## src/rtl/dma_rd_stage.sv

```systemverilog
// dma_rd_stage: one SRAM read per accepted address, read data tagged and buffered in a credit-protected FIFO.
// Optional macro DMA_RD_STAT_EN adds beat_cnt/frame_cnt statistics outputs.
module dma_rd_stage #(
  parameter int AW    = 14,
  parameter int DW    = 32,
  parameter int LAT   = 1,
  parameter int DEPTH = 4
) (
  input  logic          clk,
  input  logic          rst,
  input  logic [AW-1:0] a_addr,
  input  logic          a_first,
  input  logic          a_last,
  input  logic          a_valid,
  output logic          a_ready,
  output logic          mem_cs,
  output logic [AW-1:0] mem_addr,
  input  logic [DW-1:0] mem_rdata,
  output logic [DW-1:0] m_data,
  output logic          m_first,
  output logic          m_last,
  output logic          m_valid,
  input  logic          m_ready,
  output logic          idle
`ifdef DMA_RD_STAT_EN
  ,
  output logic [15:0]   beat_cnt,
  output logic [15:0]   frame_cnt
`endif
);

  localparam int PW = $clog2(DEPTH);
  localparam int CW = PW + 1;
  localparam logic [CW-1:0] CntMax = CW'(DEPTH);
  localparam logic [CW-1:0] One    = CW'(1);

  logic [CW-1:0]  cnt_q, cnt_d;
  logic [CW-1:0]  wrPtr_q, wrPtr_d;
  logic [CW-1:0]  rdPtr_q, rdPtr_d;
  logic [LAT-1:0] tagValid_q, tagFirst_q, tagLast_q;
  logic [DW+1:0]  fifoMem_q [DEPTH];
  logic [DW+1:0]  head;
  logic           aHs, mHs, push, fifoEmpty;

  // Credit decision depends only on the registered count, never on m_ready.
  assign a_ready   = !rst && (cnt_q < CntMax);
  assign aHs       = a_valid && a_ready;
  assign mem_cs    = aHs;
  assign mem_addr  = a_addr;

  assign push      = tagValid_q[LAT-1];
  assign fifoEmpty = (wrPtr_q == rdPtr_q);
  assign head      = fifoMem_q[rdPtr_q[PW-1:0]];
  assign m_valid   = !fifoEmpty;
  assign mHs       = m_valid && m_ready;
  assign m_data    = fifoEmpty ? '0 : head[DW+1:2];
  assign m_first   = !fifoEmpty && head[1];
  assign m_last    = !fifoEmpty && head[0];
  assign idle      = (cnt_q == '0);

  always_comb begin
    cnt_d   = cnt_q;
    wrPtr_d = wrPtr_q;
    rdPtr_d = rdPtr_q;
    if (aHs && !mHs) begin
      cnt_d = cnt_q + One;
    end else if (!aHs && mHs) begin
      cnt_d = cnt_q - One;
    end
    if (push) begin
      wrPtr_d = wrPtr_q + One;
    end
    if (mHs) begin
      rdPtr_d = rdPtr_q + One;
    end
  end

  always_ff @(posedge clk) begin
    if (rst) begin
      cnt_q      <= '0;
      wrPtr_q    <= '0;
      rdPtr_q    <= '0;
      tagValid_q <= '0;
      tagFirst_q <= '0;
      tagLast_q  <= '0;
    end else begin
      cnt_q         <= cnt_d;
      wrPtr_q       <= wrPtr_d;
      rdPtr_q       <= rdPtr_d;
      tagValid_q[0] <= aHs;
      tagFirst_q[0] <= a_first;
      tagLast_q[0]  <= a_last;
      for (int i = 1; i < LAT; i++) begin
        tagValid_q[i] <= tagValid_q[i-1];
        tagFirst_q[i] <= tagFirst_q[i-1];
        tagLast_q[i]  <= tagLast_q[i-1];
      end
    end
  end

  // Storage needs no reset: the pointers alone decide what is visible.
  always_ff @(posedge clk) begin
    if (push) begin
      fifoMem_q[wrPtr_q[PW-1:0]] <= {mem_rdata, tagFirst_q[LAT-1], tagLast_q[LAT-1]};
    end
  end

`ifdef DMA_RD_STAT_EN
  logic [15:0] beatCnt_q, frameCnt_q;

  always_ff @(posedge clk) begin
    if (rst) begin
      beatCnt_q  <= '0;
      frameCnt_q <= '0;
    end else if (mHs) begin
      beatCnt_q <= beatCnt_q + 16'd1;
      if (m_last) begin
        frameCnt_q <= frameCnt_q + 16'd1;
      end
    end
  end

  assign beat_cnt  = beatCnt_q;
  assign frame_cnt = frameCnt_q;
`endif

endmodule

```

## config.mk

```make
export PLATFORM = ihp-sg13g2
export DESIGN_NAME = dma_rd_stage
export DESIGN_NICKNAME = d
export VERILOG_FILES = /design/src/rtl/dma_rd_stage.sv
export SDC_FILE = /design/constraint.sdc
export NUM_CORES = 1
export LEC_CHECK = 0
export ABC_CLOCK_PERIOD_IN_PS = 1600
export BUFFER_PORTS_ARGS = -buffer_cell sg13g2_buf_4
export CAP_MARGIN = 20
export CORE_ASPECT_RATIO = 0.7
export CORE_MARGIN = 20
export CORE_UTILIZATION = 44
export DETAILED_ROUTE_END_ITERATION = 12
export HOLD_SLACK_MARGIN = 0.15
export PLACE_DENSITY = 0.67
export SYNTH_ARGS = -nofsm -noshare
export SYNTH_HDL_FRONTEND = slang
export SYNTH_SLANG_ARGS = --single-unit
```

## constraint.sdc

```tcl
create_clock -name clk -period 1.6 [get_ports clk]
set_input_delay 0.08 -clock clk [delete_from_list [all_inputs] [get_ports clk]]
set_output_delay 0.08 -clock clk [all_outputs]
set_load 0.01 [all_outputs]
```

== Yosys cells after proc, flatten, opt, wreduce, memory -nomap -nowiden ==
Memories as Yosys holds them, arrays and structs flattened. A register that Yosys moved wholly into a read port is not among the register bits.
Cells that the tools add are included.
Word-level totals
  register bits after elaboration: 12
  bits in writable memories: 136
  input port bits: 52
  output and inout bits: 52
  word-level logic and storage cells: 33
  memories kept: 1
Memories
  fifoMem_q: words 4, bits a word 34, read ports 1, clocked after memory_dff 1, write ports 1, RTL line 41  | logic [DW+1:0] fifoMem_q [DEPTH];
Cells by class
  add/sub/neg operators: 4
  order comparisons: 1
  equality and inequality tests: 1
  mux-type cells: 7
  reductions and logical operators: 13
Operator list (number)
  2-to-1 mux 32 bit: 1
  adder 3 x 1 -> 3 bit, second input constant: 3
  logical AND 1 bit: 7
  2-to-1 mux 3 bit: 2
  logical NOT 1 bit: 4
  2-to-1 mux 2 bit: 2
  equality test 3 bit: 1
  logical NOT 3 bit: 1
  < comparator 3 bit, second input constant: 1
  subtractor 3 x 1 -> 3 bit, second input constant: 1
  2-to-1 mux 1 bit: 2
  nonzero test 2 bit: 1

== Logic depth before layout (Yosys ltp) ==
Gate-level depths: netlist of the first run.
  depth after elaboration: 7
  mapped depth: 8
  mapped depth without buffers: 6

== Least setup slack after synthesis of the first run ==
No wires, ideal clock.
  path kind: register to register
  start: register wrPtr_q[0]
  end: register cnt_q[1]
  library setup time: 0.122 ns
  arrival time: 0.896 ns
  data required time: 1.478 ns
  path slack: 0.582 ns
  stages on the path, launching flop included: 9
  buffers on the path: 3
  period minus slack after synthesis: 1.018 ns
  cells stage by stage: dfrbpq_1 > buf_8 > xnor2_1 > nand3_1 > buf_4 > and2_1 > buf_4 > a22oi_1 > mux2_1
Between the ends
  cells in the longest elaborated chain, start to end: 6
  elaborated cells between the ends (all ways): 8
  classes of those cells: eq/ne: 1; mux: 1; reduce/logical: 6
Ends and longest elaborated chain
  start, declared: RTL line 38  | logic [CW-1:0] wrPtr_q, wrPtr_d;
  start signal, assigned: RTL line 88  | wrPtr_q <= wrPtr_d;
  equality test 3 bit *: RTL line 52  | assign fifoEmpty = (wrPtr_q == rdPtr_q);
  logical NOT 1 bit *: RTL line 54  | assign m_valid = !fifoEmpty;
  logical AND 1 bit *: RTL line 55  | assign mHs = m_valid && m_ready;
  logical NOT 1 bit: RTL line 65  | if (aHs && !mHs) begin
  logical AND 1 bit: RTL line 65
  2-to-1 mux 3 bit / nonzero test 2 bit (equally long branches)
  end signal, assigned: RTL line 87  | cnt_q <= cnt_d;
  end, declared: RTL line 37  | logic [CW-1:0] cnt_q, cnt_d;
Mark *: on every way between the ends. The rest lies on a longest branch, timed or not.
A chain may end at the register's enable or synchronous reset.

==> results of run 1 <==
==> power breakdown <==
| part | total (mW) | switching, mW | internal, mW |
|---|---|---|---|
| clock | 4.27 | 1.29 | 2.98 |
| combinational | 2.36 | 0.797 | 1.56 |
| sequential | 6.95 | 0.416 | 6.54 |
| total | 13.6 | 2.51 | 11.1 |
==> cell type report <==
class | instances | area, µm² | area share
flip-flops and latches | 150 | 7350 | 0.440
tie cells | 150 | 1090 | 0.0652
multi-input cells | 250 | 4550 | 0.272
clock buffers | 49 | 1500 | 0.0901
clock inverters | 10 | 54.4 | 0.00326
repair buffers | 163 | 2140 | 0.128
inverters | 3 | 16.3 | 0.000978
==> sequential cells by signal, summed over array words and instances, names as in the netlist, named ones only <==
register / count
wrPtr_q: 3
tagLast_q: 1
fifoMem_q: 136
push: 1
tagFirst_q: 1
rdPtr_q: 3
cnt_q: 3
==> stage by stage <==
step,setup TNS [ns],cells,instance area [µm²],setup slack (ns),hold slack [ns]
after CTS,0,774,16700,0.0195,0.160
after global routing,-0.00465,775,16700,-0.00465,0.160
after detailed placement,0,674,14500,0.264,0.160
after floorplan,0,601,13500,0.582,0.133
final,0,775,16700,0.0892,0.160
after global placement,0,674,14500,0.359,0.160
==> kinds of logic after synthesis <==
| logic type | Yosys count | share of synthesized area |
|---|---|---|
| multiplexers | 171 | 0.306 |
| flip-flops | 150 | 0.594 |
| AND/OR/NAND/NOR | 62 | 0.0441 |
| buffers and inverters | 51 | 0.0381 |
| XOR/XNOR | 11 | 0.0129 |
| AO/OA/AOI/OAI | 6 | 0.00469 |
| other | 1 | 0.000587 |
==> per-layer routing <==
layer,up-vias,GRT usage,share of wire
Metal5,-,0,0
Metal2,1872,0.167,0.55
Metal1,2258,-,-
Metal4,0,0,0.0032
Metal3,17,0.113,0.45
==> cell usage in the layout (no fill, tap or decap) <==
| cell | Yosys | routed |
|---|---|---|
| xnor2_1 | 7 | 7 |
| nor3_1 | 2 | 2 |
| buf_8 | 2 | 34 |
| buf_16 | 0 | 16 |
| buf_4 | 5 | 75 |
| nand3b_1 | 2 | 2 |
| and2_1 | 35 | 35 |
| dfrbpq_1 | 150 | 150 |
| mux4_1 | 34 | 34 |
| nor2_1 | 11 | 11 |
| a21oi_1 | 3 | 3 |
| dlygate4sd3_1 | 0 | 40 |
| inv_1 | 3 | 13 |
| nand2_1 | 3 | 3 |
| nand3_1 | 3 | 3 |
| mux2_1 | 137 | 137 |
| o21ai_1 | 1 | 1 |
| tiehi | 1 | 150 |
| buf_2 | 21 | 16 |
| nand4_1 | 1 | 1 |
| nor2b_1 | 5 | 5 |
| xor2_1 | 4 | 4 |
| buf_1 | 20 | 31 |
| a22oi_1 | 2 | 2 |
==> worst register-to-register path, stage delays in order (launching register included) <==
cell	delay (ns)
dfrbpq_1	0.25
xnor2_1	0.12
nand3_1	0.11
buf_1	0.11
buf_1	0.12
a21oi_1	0.10
o21ai_1	0.07
a21oi_1	0.07
dlygate4sd3_1	0.37
==> path summary, 6_finish.rpt <==
check / start / end / slack (ns) / cells past startpoint
setup reg to reg: wrPtr_q[1] / cnt_q[2] / 0.18 / 8
setup / recovery: register / m_data[29] / 0.09 / 5
hold / removal: a_addr[8] / mem_addr[8] / 0.16 / 0
hold reg to reg: fifoMem_q[0][16] / fifoMem_q[0][16] / 0.31 / 1
==> timing repair <==
action / 4_1_cts / 5_1_grt
setup buffers: 1 / 1
setup endpoints to repair: 8 / 20
hold buffers: 40 / 0
pin swaps: 1 / 0
endpoints found under the hold margin: 142 / 0
gates resized for setup: 0 / 5
gates cloned: 0 / 0
==> results.yml, run 1 <==
run_status:
  outcome: "complete, but fails checks"
  violations: "fanout limit"
timing:
  worst_pin_slew_ns: 0.499
  drv_fanout: 1
  slew_violations: 0
  timing.fmax_mhz: 662
  final.setup_skew_ns: 0.00416
  rsz0062_at_grt: "yes"
  finalCriticalPeriod_ns: 1.51
  fin_crit_sh: 0.944
  setup_viol: 0
  finalHoldViolCount: 0
  maxSlewHeadroom: 0.801
power_and_ir_drop:
  power.total_mw: 13.6
  pwr_density_cell_nw_per_um2: 814
  cellLeakagePower_nw: 804
  irDropWorstVdd_mv: 7.96
floorplanning:
  die_w_um: 240
  fp.dieH_um: 180
  dieArea_um2: 43300
  tap_cells: 0
  initial_core_util: 0.454
  ios: 104
  num_rows: 36
  coreArea_um2: 27200
placement:
  gp_congestion: 0.487
  dp_hpwl_mm: 16.3
  portBuffers: 75
critical_path:
  crit_path_end_kind: "primary output"
  critical_path.top_delay_family: "buffers and inverters"
  crit_required_ns: 1.52
  slowest_stage: "mux4_1"
  crit_type: "register to primary output"
  path_max_fanout: 6
  start_kind: "register"
  path_cells: "buf_8 -> buf_1 -> mux4_1 -> and2_1 -> buf_4"
  cp_slowest_stage_delay_ns: 0.29
  crit_buf_inv: 3
  cp.arrival_ns: 1.43
clock_network:
  cts.htree.levels: 5
  clkSinkCount: 150
  cts_buffers: 49
  clockBufferDepth: 3
  clkSlewWorstSetupHoldPaths_ns: 0.03
  cts_tree: "done"
  clock_latency_ns: 0.37
  cts-root-buf: "buf_8"
detailed_routing:
  viasPerCell: 5.35
  drc_errors: 0
  first_iter_violations: 123
  wl_mm: 22.0
  metal4_wirelength_um: 70
  wl_per_cell_um: 28.3
  first_pass_iters: 4
  ant_nets: 0
  metal2_length_mm: 12.1
  num_vias: 4147
  dr_wl_metal3_mm: 9.78
final_layout:
  drive_gt1_frac: 0.182
  syn2layout_area_growth_pct: 34.9
  nFillCells: 1290
  post-route-util: 0.613
  n_antenna_cell: 0
  nNetsFinal: 819
synth:
  syn-cell-area_um2: 12400
  synth.distinct_cells: 22
  yosys_warnings: 1
  synth_most_common_cell: "dfrbpq_1"
  synth_seq_cells: 150
  yosysTopAreaCell: "dfrbpq_1"
  seq_area_frac_synth: 0.594
  synth.top_cells.by_area: "dfrbpq_1, mux2_1, mux4_1"
  synth_cells: 452
  synthFlopType: "dfrbpq_1"
  synth_commonest_cells: "dfrbpq_1, mux2_1, and2_1"
  postSynthAreaPerCell_um2: 27.4
  synth_top_area_share: 0.594
global_route:
  grt_usage: 0.0686
  antenna_found_initial: 0
  grt_pass1_vias: 4839
  grt_max_degree: 17
  grt_remaining_overflow: 0
  grt_pass1_wl_mm: 34.4
flow_run:
  drv_cap: 0
min_path:
  worstHoldPathType: "input pin to primary output"
Note: power is estimated with default switching activity, not from simulation.
==> inputs of run 2 (changes only) <==
- PLACE_DENSITY: 0.67 -> 0.66
- RECOVER_POWER: unset -> 50
==> run 2 against run 1 <==
- via count about the same
- the flow still finishes with violations (fanout limit)
- largest cell class unchanged
- utilization about the same
- highest routed layer unchanged
- die area unchanged
- largest power group unchanged
- fmax increased by 1.5%
- design area about the same
- register-to-register slack got worse by 0.02 ns
- combinational power about the same
- sequential share of layout area increased by 0.055 points
- first-iteration DRC count increased by 9.8%
==> results.yml, run 2 (synthesis results as in run 1) <==
floorplanning:
  tap_cells: 0
  coreArea_um2: 27200
  initial_core_util: 0.454
  dieArea_um2: 43300
  ios: 104
  fp.dieH_um: 180
  num_rows: 36
  die_w_um: 240
timing:
  worst_pin_slew_ns: 0.378
  finalHoldViolCount: 0
  drv_fanout: 1
  timing.fmax_mhz: 672
  finalCriticalPeriod_ns: 1.49
  fin_crit_sh: 0.930
  setup_viol: 0
  maxSlewHeadroom: 0.849
  tns_ns: 0
  slew_violations: 0
  rsz0062_at_grt: "no"
  final.setup_skew_ns: 0.00560
clock_network:
  clockBufferDepth: 3
  cts_buffers: 49
  clkSlewWorstSetupHoldPaths_ns: 0.02
  cts.htree.levels: 5
  cts-root-buf: "buf_8"
  clkSinkCount: 150
  clock_latency_ns: 0.37
  cts_tree: "done"
detailed_routing:
  first_pass_iters: 4
  num_vias: 4144
  metal4_wirelength_um: 42
  wl_mm: 21.3
  drc_errors: 0
  dr_wl_metal3_mm: 9.60
  first_iter_violations: 135
  wl_per_cell_um: 27.5
  metal2_length_mm: 11.6
  viasPerCell: 5.36
  ant_nets: 0
global_route:
  grt_pass1_vias: 4779
  antenna_found_initial: 0
  grt_remaining_overflow: 0
  grt_max_degree: 17
  grt_usage: 0.0670
  grt_pass1_wl_mm: 33.7
critical_path:
  crit_path_end_kind: "primary output"
  path_max_fanout: 8
  ff2ff_setup_slack_ns: 0.16
  crit_type: "register to primary output"
  start_kind: "register"
  r2r_cells: 8
  cp.arrival_ns: 1.41
  regToRegStartpoint: "wrPtr_q[0]"
  crit_required_ns: 1.52
  r2r-end: "rdPtr_q[2]"
final_layout:
  final_common_cell: "tiehi"
  seq_area_um2: 7350
  drive_gt1_frac: 0.167
  nFillCells: 1291
  n_antenna_cell: 0
  final_cell_mix: "tiehi, dfrbpq_1, mux2_1"
  multi_input_area_um2: 4550
  post-route-util: 0.612
  nNetsFinal: 817
  largest_reg_flops: 136
  syn2layout_area_growth_pct: 34.8
power_and_ir_drop:
  irDropWorstVdd_mv: 9.37
  pwr_density_cell_nw_per_um2: 812
  power.total_mw: 13.5
  cellLeakagePower_nw: 805
run_status:
  outcome: "complete, but fails checks"
  violations: "fanout limit"
min_path:
  worstHoldPathType: "input pin to primary output"
  hp-start: "a_addr[5]"
  min_to: "mem_addr[5]"
  min_path_cells: 0
placement:
  gp_congestion: 0.492
  dp_hpwl_mm: 15.5
  portBuffers: 75
flow_run:
  drv_cap: 0
-- run 2: cell count changes in the layout (fill, tap and decap cells not counted) --
cell | before | now
buf_8 | 34 | 36
dlygate4sd3_1 | 40 | 38
buf_4 | 75 | 72
dlygate4sd2_1 | 0 | 4
buf_1 | 31 | 41
buf_2 | 16 | 3
dfrbpq_1 | 150 | 148
dfrbpq_2 | 0 | 2
-- run 2: routing by layer --
metal	global-route usage	part of all wire	up-vias
Metal5	0	0	-
Metal2	0.162	0.55	1880
Metal4	0	0.0020	0
Metal3	0.111	0.45	10
Metal1	-	-	2254
-- run 2: worst max path at each step --
stage / depth (start not counted) / end / startpoint
6_report: 5 / m_data[29] / register
3_5_place_dp: 7 / m_data[5] / wrPtr_q[1]
2_1_floorplan: 8 / cnt_q[1] / wrPtr_q[0]
4_1_cts: 5 / m_data[30] / register
3_3_place_gp: 7 / m_data[1] / wrPtr_q[1]
5_1_grt: 7 / m_data[5] / wrPtr_q[0]
-- run 2: layout make-up --
class / count / area share
clock inverters: 10 / 0.00326
inverters: 3 / 0.000979
flip-flops and latches: 150 / 0.441
multi-input cells: 250 / 0.272
repair buffers: 161 / 0.127
clock buffers: 49 / 0.0902
tie cells: 150 / 0.0653
-- run 2: where the power goes --
part | internal (mW) | switching [mW] | total (mW)
registers | 6.54 | 0.396 | 6.94
clock network | 2.98 | 1.29 | 4.27
logic | 1.56 | 0.776 | 2.34
total | 11.1 | 2.47 | 13.5
-- run 2: critical path, stage by stage, from the launching register on --
cell and delay [ns]:
dfrbpq_1 0.28, buf_8 0.15, buf_1 0.17, mux4_1 0.27, and2_1 0.09, buf_4 0.08
-- run 2: what timing repair did --
action,4_1_cts,5_1_grt
hold endpoints to repair,142,0
setup endpoints to repair,19,13
hold buffers,38,0
setup buffers,1,0
pin swaps,1,1
resized for setup,1,3
-- run 2: stage by stage --
step	hold slack, ns	setup slack, ns	instances	instance area (µm²)
6_report	0.160	0.111	773	16700
5_1_grt	0.160	0.00208	773	16700
4_1_cts	0.160	0.00680	773	16700
3_5_place_dp	0.160	0.351	675	14500
3_3_place_gp	0.160	0.355	675	14500
2_1_floorplan	0.133	0.582	601	13500
==> inputs of run 3 (changes only) <==
- ABC_CLOCK_PERIOD_IN_PS: 1600 -> 1380
- clock period: 1.6 -> 1.38 ns (I/O delays scaled with it)
==> run 3 against run 2 <==
- design area up 3.3%
- largest power group unchanged
- sequential cell count stayed put
- final cell count grew 4.3%
- highest routed layer unchanged
- the flow still finishes with violations (fanout limit)
==> results.yml, run 3 (synthesis results as in run 1) <==
run_status:
  outcome: "complete, but fails checks"
  violations: "fanout limit"
timing:
  slew_violations: 0
  finalCriticalPeriod_ns: 1.33
  rsz0062_at_grt: "yes"
  fin_crit_sh: 0.965
  timing.fmax_mhz: 751
  finalHoldViolCount: 0
  final.setup_skew_ns: 0.00678
  setup_viol: 0
  drv_fanout: 1
  maxSlewHeadroom: 0.888
  worst_pin_slew_ns: 0.280
  fin_ws_ns: 0.0490
  whs_ns: 0.247
critical_path:
  r2r_cells: 7
  cp.arrival_ns: 1.58
  crit_type: "register to register"
  path_max_fanout: 4
  crit_top_cell: "xnor2_1"
  slowest_stage: "dlygate4sd3_1"
  path_cells: "xnor2_1 -> nand3_1 -> buf_2 -> and2_2 -> xnor2_1 -> nor2b_2 -> dlygate4sd3_1"
  crit_path_end_kind: "register"
  cp_slowest_stage_delay_ns: 0.37
  start_kind: "register"
  crit_required_ns: 1.63
clock_network:
  clockBufferDepth: 3
  cts_buffers: 49
  cts-root-buf: "buf_8"
  clkSinkCount: 150
  cts.htree.levels: 5
  clkSlewWorstSetupHoldPaths_ns: 0.03
  cts_tree: "done"
  clock_latency_ns: 0.37
global_route:
  grt_usage: 0.0681
  grt_pass1_vias: 4869
  antenna_found_initial: 0
  grt_remaining_overflow: 0
  grt_pass1_wl_mm: 34.2
  grt_max_degree: 17
floorplanning:
  coreArea_um2: 27200
  num_rows: 36
  tap_cells: 0
  fp.dieH_um: 180
  initial_core_util: 0.454
  dieArea_um2: 43300
  die_w_um: 240
  ios: 104
final_layout:
  nNetsFinal: 850
  multi_input_area_um2: 4560
  n_antenna_cell: 0
  nFillCells: 1274
  largest_reg_flops: 136
  syn2layout_area_growth_pct: 39.3
  seq_area_um2: 7360
  finalNonFillerCells: 806
  drive_gt1_frac: 0.200
  final_common_cell: "tiehi"
  fin_area_um2: 17200
  final_cell_mix: "tiehi, dfrbpq_1, mux2_1"
detailed_routing:
  num_vias: 4210
  drc_errors: 0
  wl_per_cell_um: 27.4
  first_pass_iters: 4
  wl_mm: 22.1
  ant_nets: 0
  first_iter_violations: 96
  viasPerCell: 5.22
placement:
  dp_hpwl_mm: 15.3
  place_ws_ns: 0.195
  place_inst: 682
  portBuffers: 75
  place_area_um2: 14600
  gp_congestion: 0.492
power_and_ir_drop:
  irDropWorstVdd_mv: 11.8
  cellLeakagePower_nw: 782
  pwr_density_cell_nw_per_um2: 923
flow_run:
  drv_cap: 0
min_path:
  min_path_cells: 3
  worstHoldPathType: "input pin to register"
[run 3: cell count changes in the layout (fill, tap and decap cells not counted), moves of 6 or more]
cell           change
dfrbpq_1           -6
buf_4              +8
dfrbpq_2           +6
dlygate4sd3_1     +16
buf_2             +10
[run 3: what timing repair did]
item                                   4_1_cts  5_1_grt
hold buffers                                54        0
setup buffers                                1       10
pin swaps                                    1        1
endpoints found under the hold margin      156        0
gates resized for setup                     11       16
setup endpoints to repair                   35       31
[run 3: final timing paths]
check	startpoint	end	slack, ns
max	rdPtr_q[2]	cnt_q[0]	0.05
min reg2reg	fifoMem_q[2][16]	fifoMem_q[2][16]	0.31
max reg2reg	rdPtr_q[2]	cnt_q[0]	0.05
min	rst	wrPtr_q[2]	0.25
[run 3: final cells by class]
| type | count | share of cell area |
|---|---|---|
| tie | 150 | 0.0632 |
| multi-input combinational | 250 | 0.265 |
| timing repair buffer | 194 | 0.154 |
| sequential | 150 | 0.427 |
| clock buffer | 49 | 0.0873 |
| inverter | 3 | 0.000948 |
| clock inverter | 10 | 0.00316 |
[run 3: worst max-delay path: cells and delay by family, from the launching register on]
| family | cells | cell delay (ns) |
|---|---|---|
| buf+inv | 2 | 0.48 |
| xor+xnor | 2 | 0.18 |
| flops | 1 | 0.19 |
| simple gates | 3 | 0.35 |
[run 3: metrics by stage]
| step | power (mW) | utilization | TNS (ns) |
|---|---|---|---|
| after global placement | 10.7 | 0.536 | 0 |
| after CTS | 15.9 | 0.628 | -0.00380 |
| final | 15.9 | 0.633 | 0 |
| after floorplan | 9.79 | - | 0 |
| after global routing | 16.5 | 0.633 | -0.114 |
| after detailed placement | 10.8 | 0.536 | 0 |
[run 3: power by group]
part	switching, mW	internal (mW)	total [mW]
Combinational	0.934	1.95	2.88
Clock	1.51	3.45	4.97
Sequential	0.461	7.59	8.05
[run 3: per-layer routing]
layer | GRT usage | routed length, µm
Metal2 | 0.168 | 12400
Metal3 | 0.110 | 9650
Metal4 | 0 | 41
Metal5 | 0 | 0
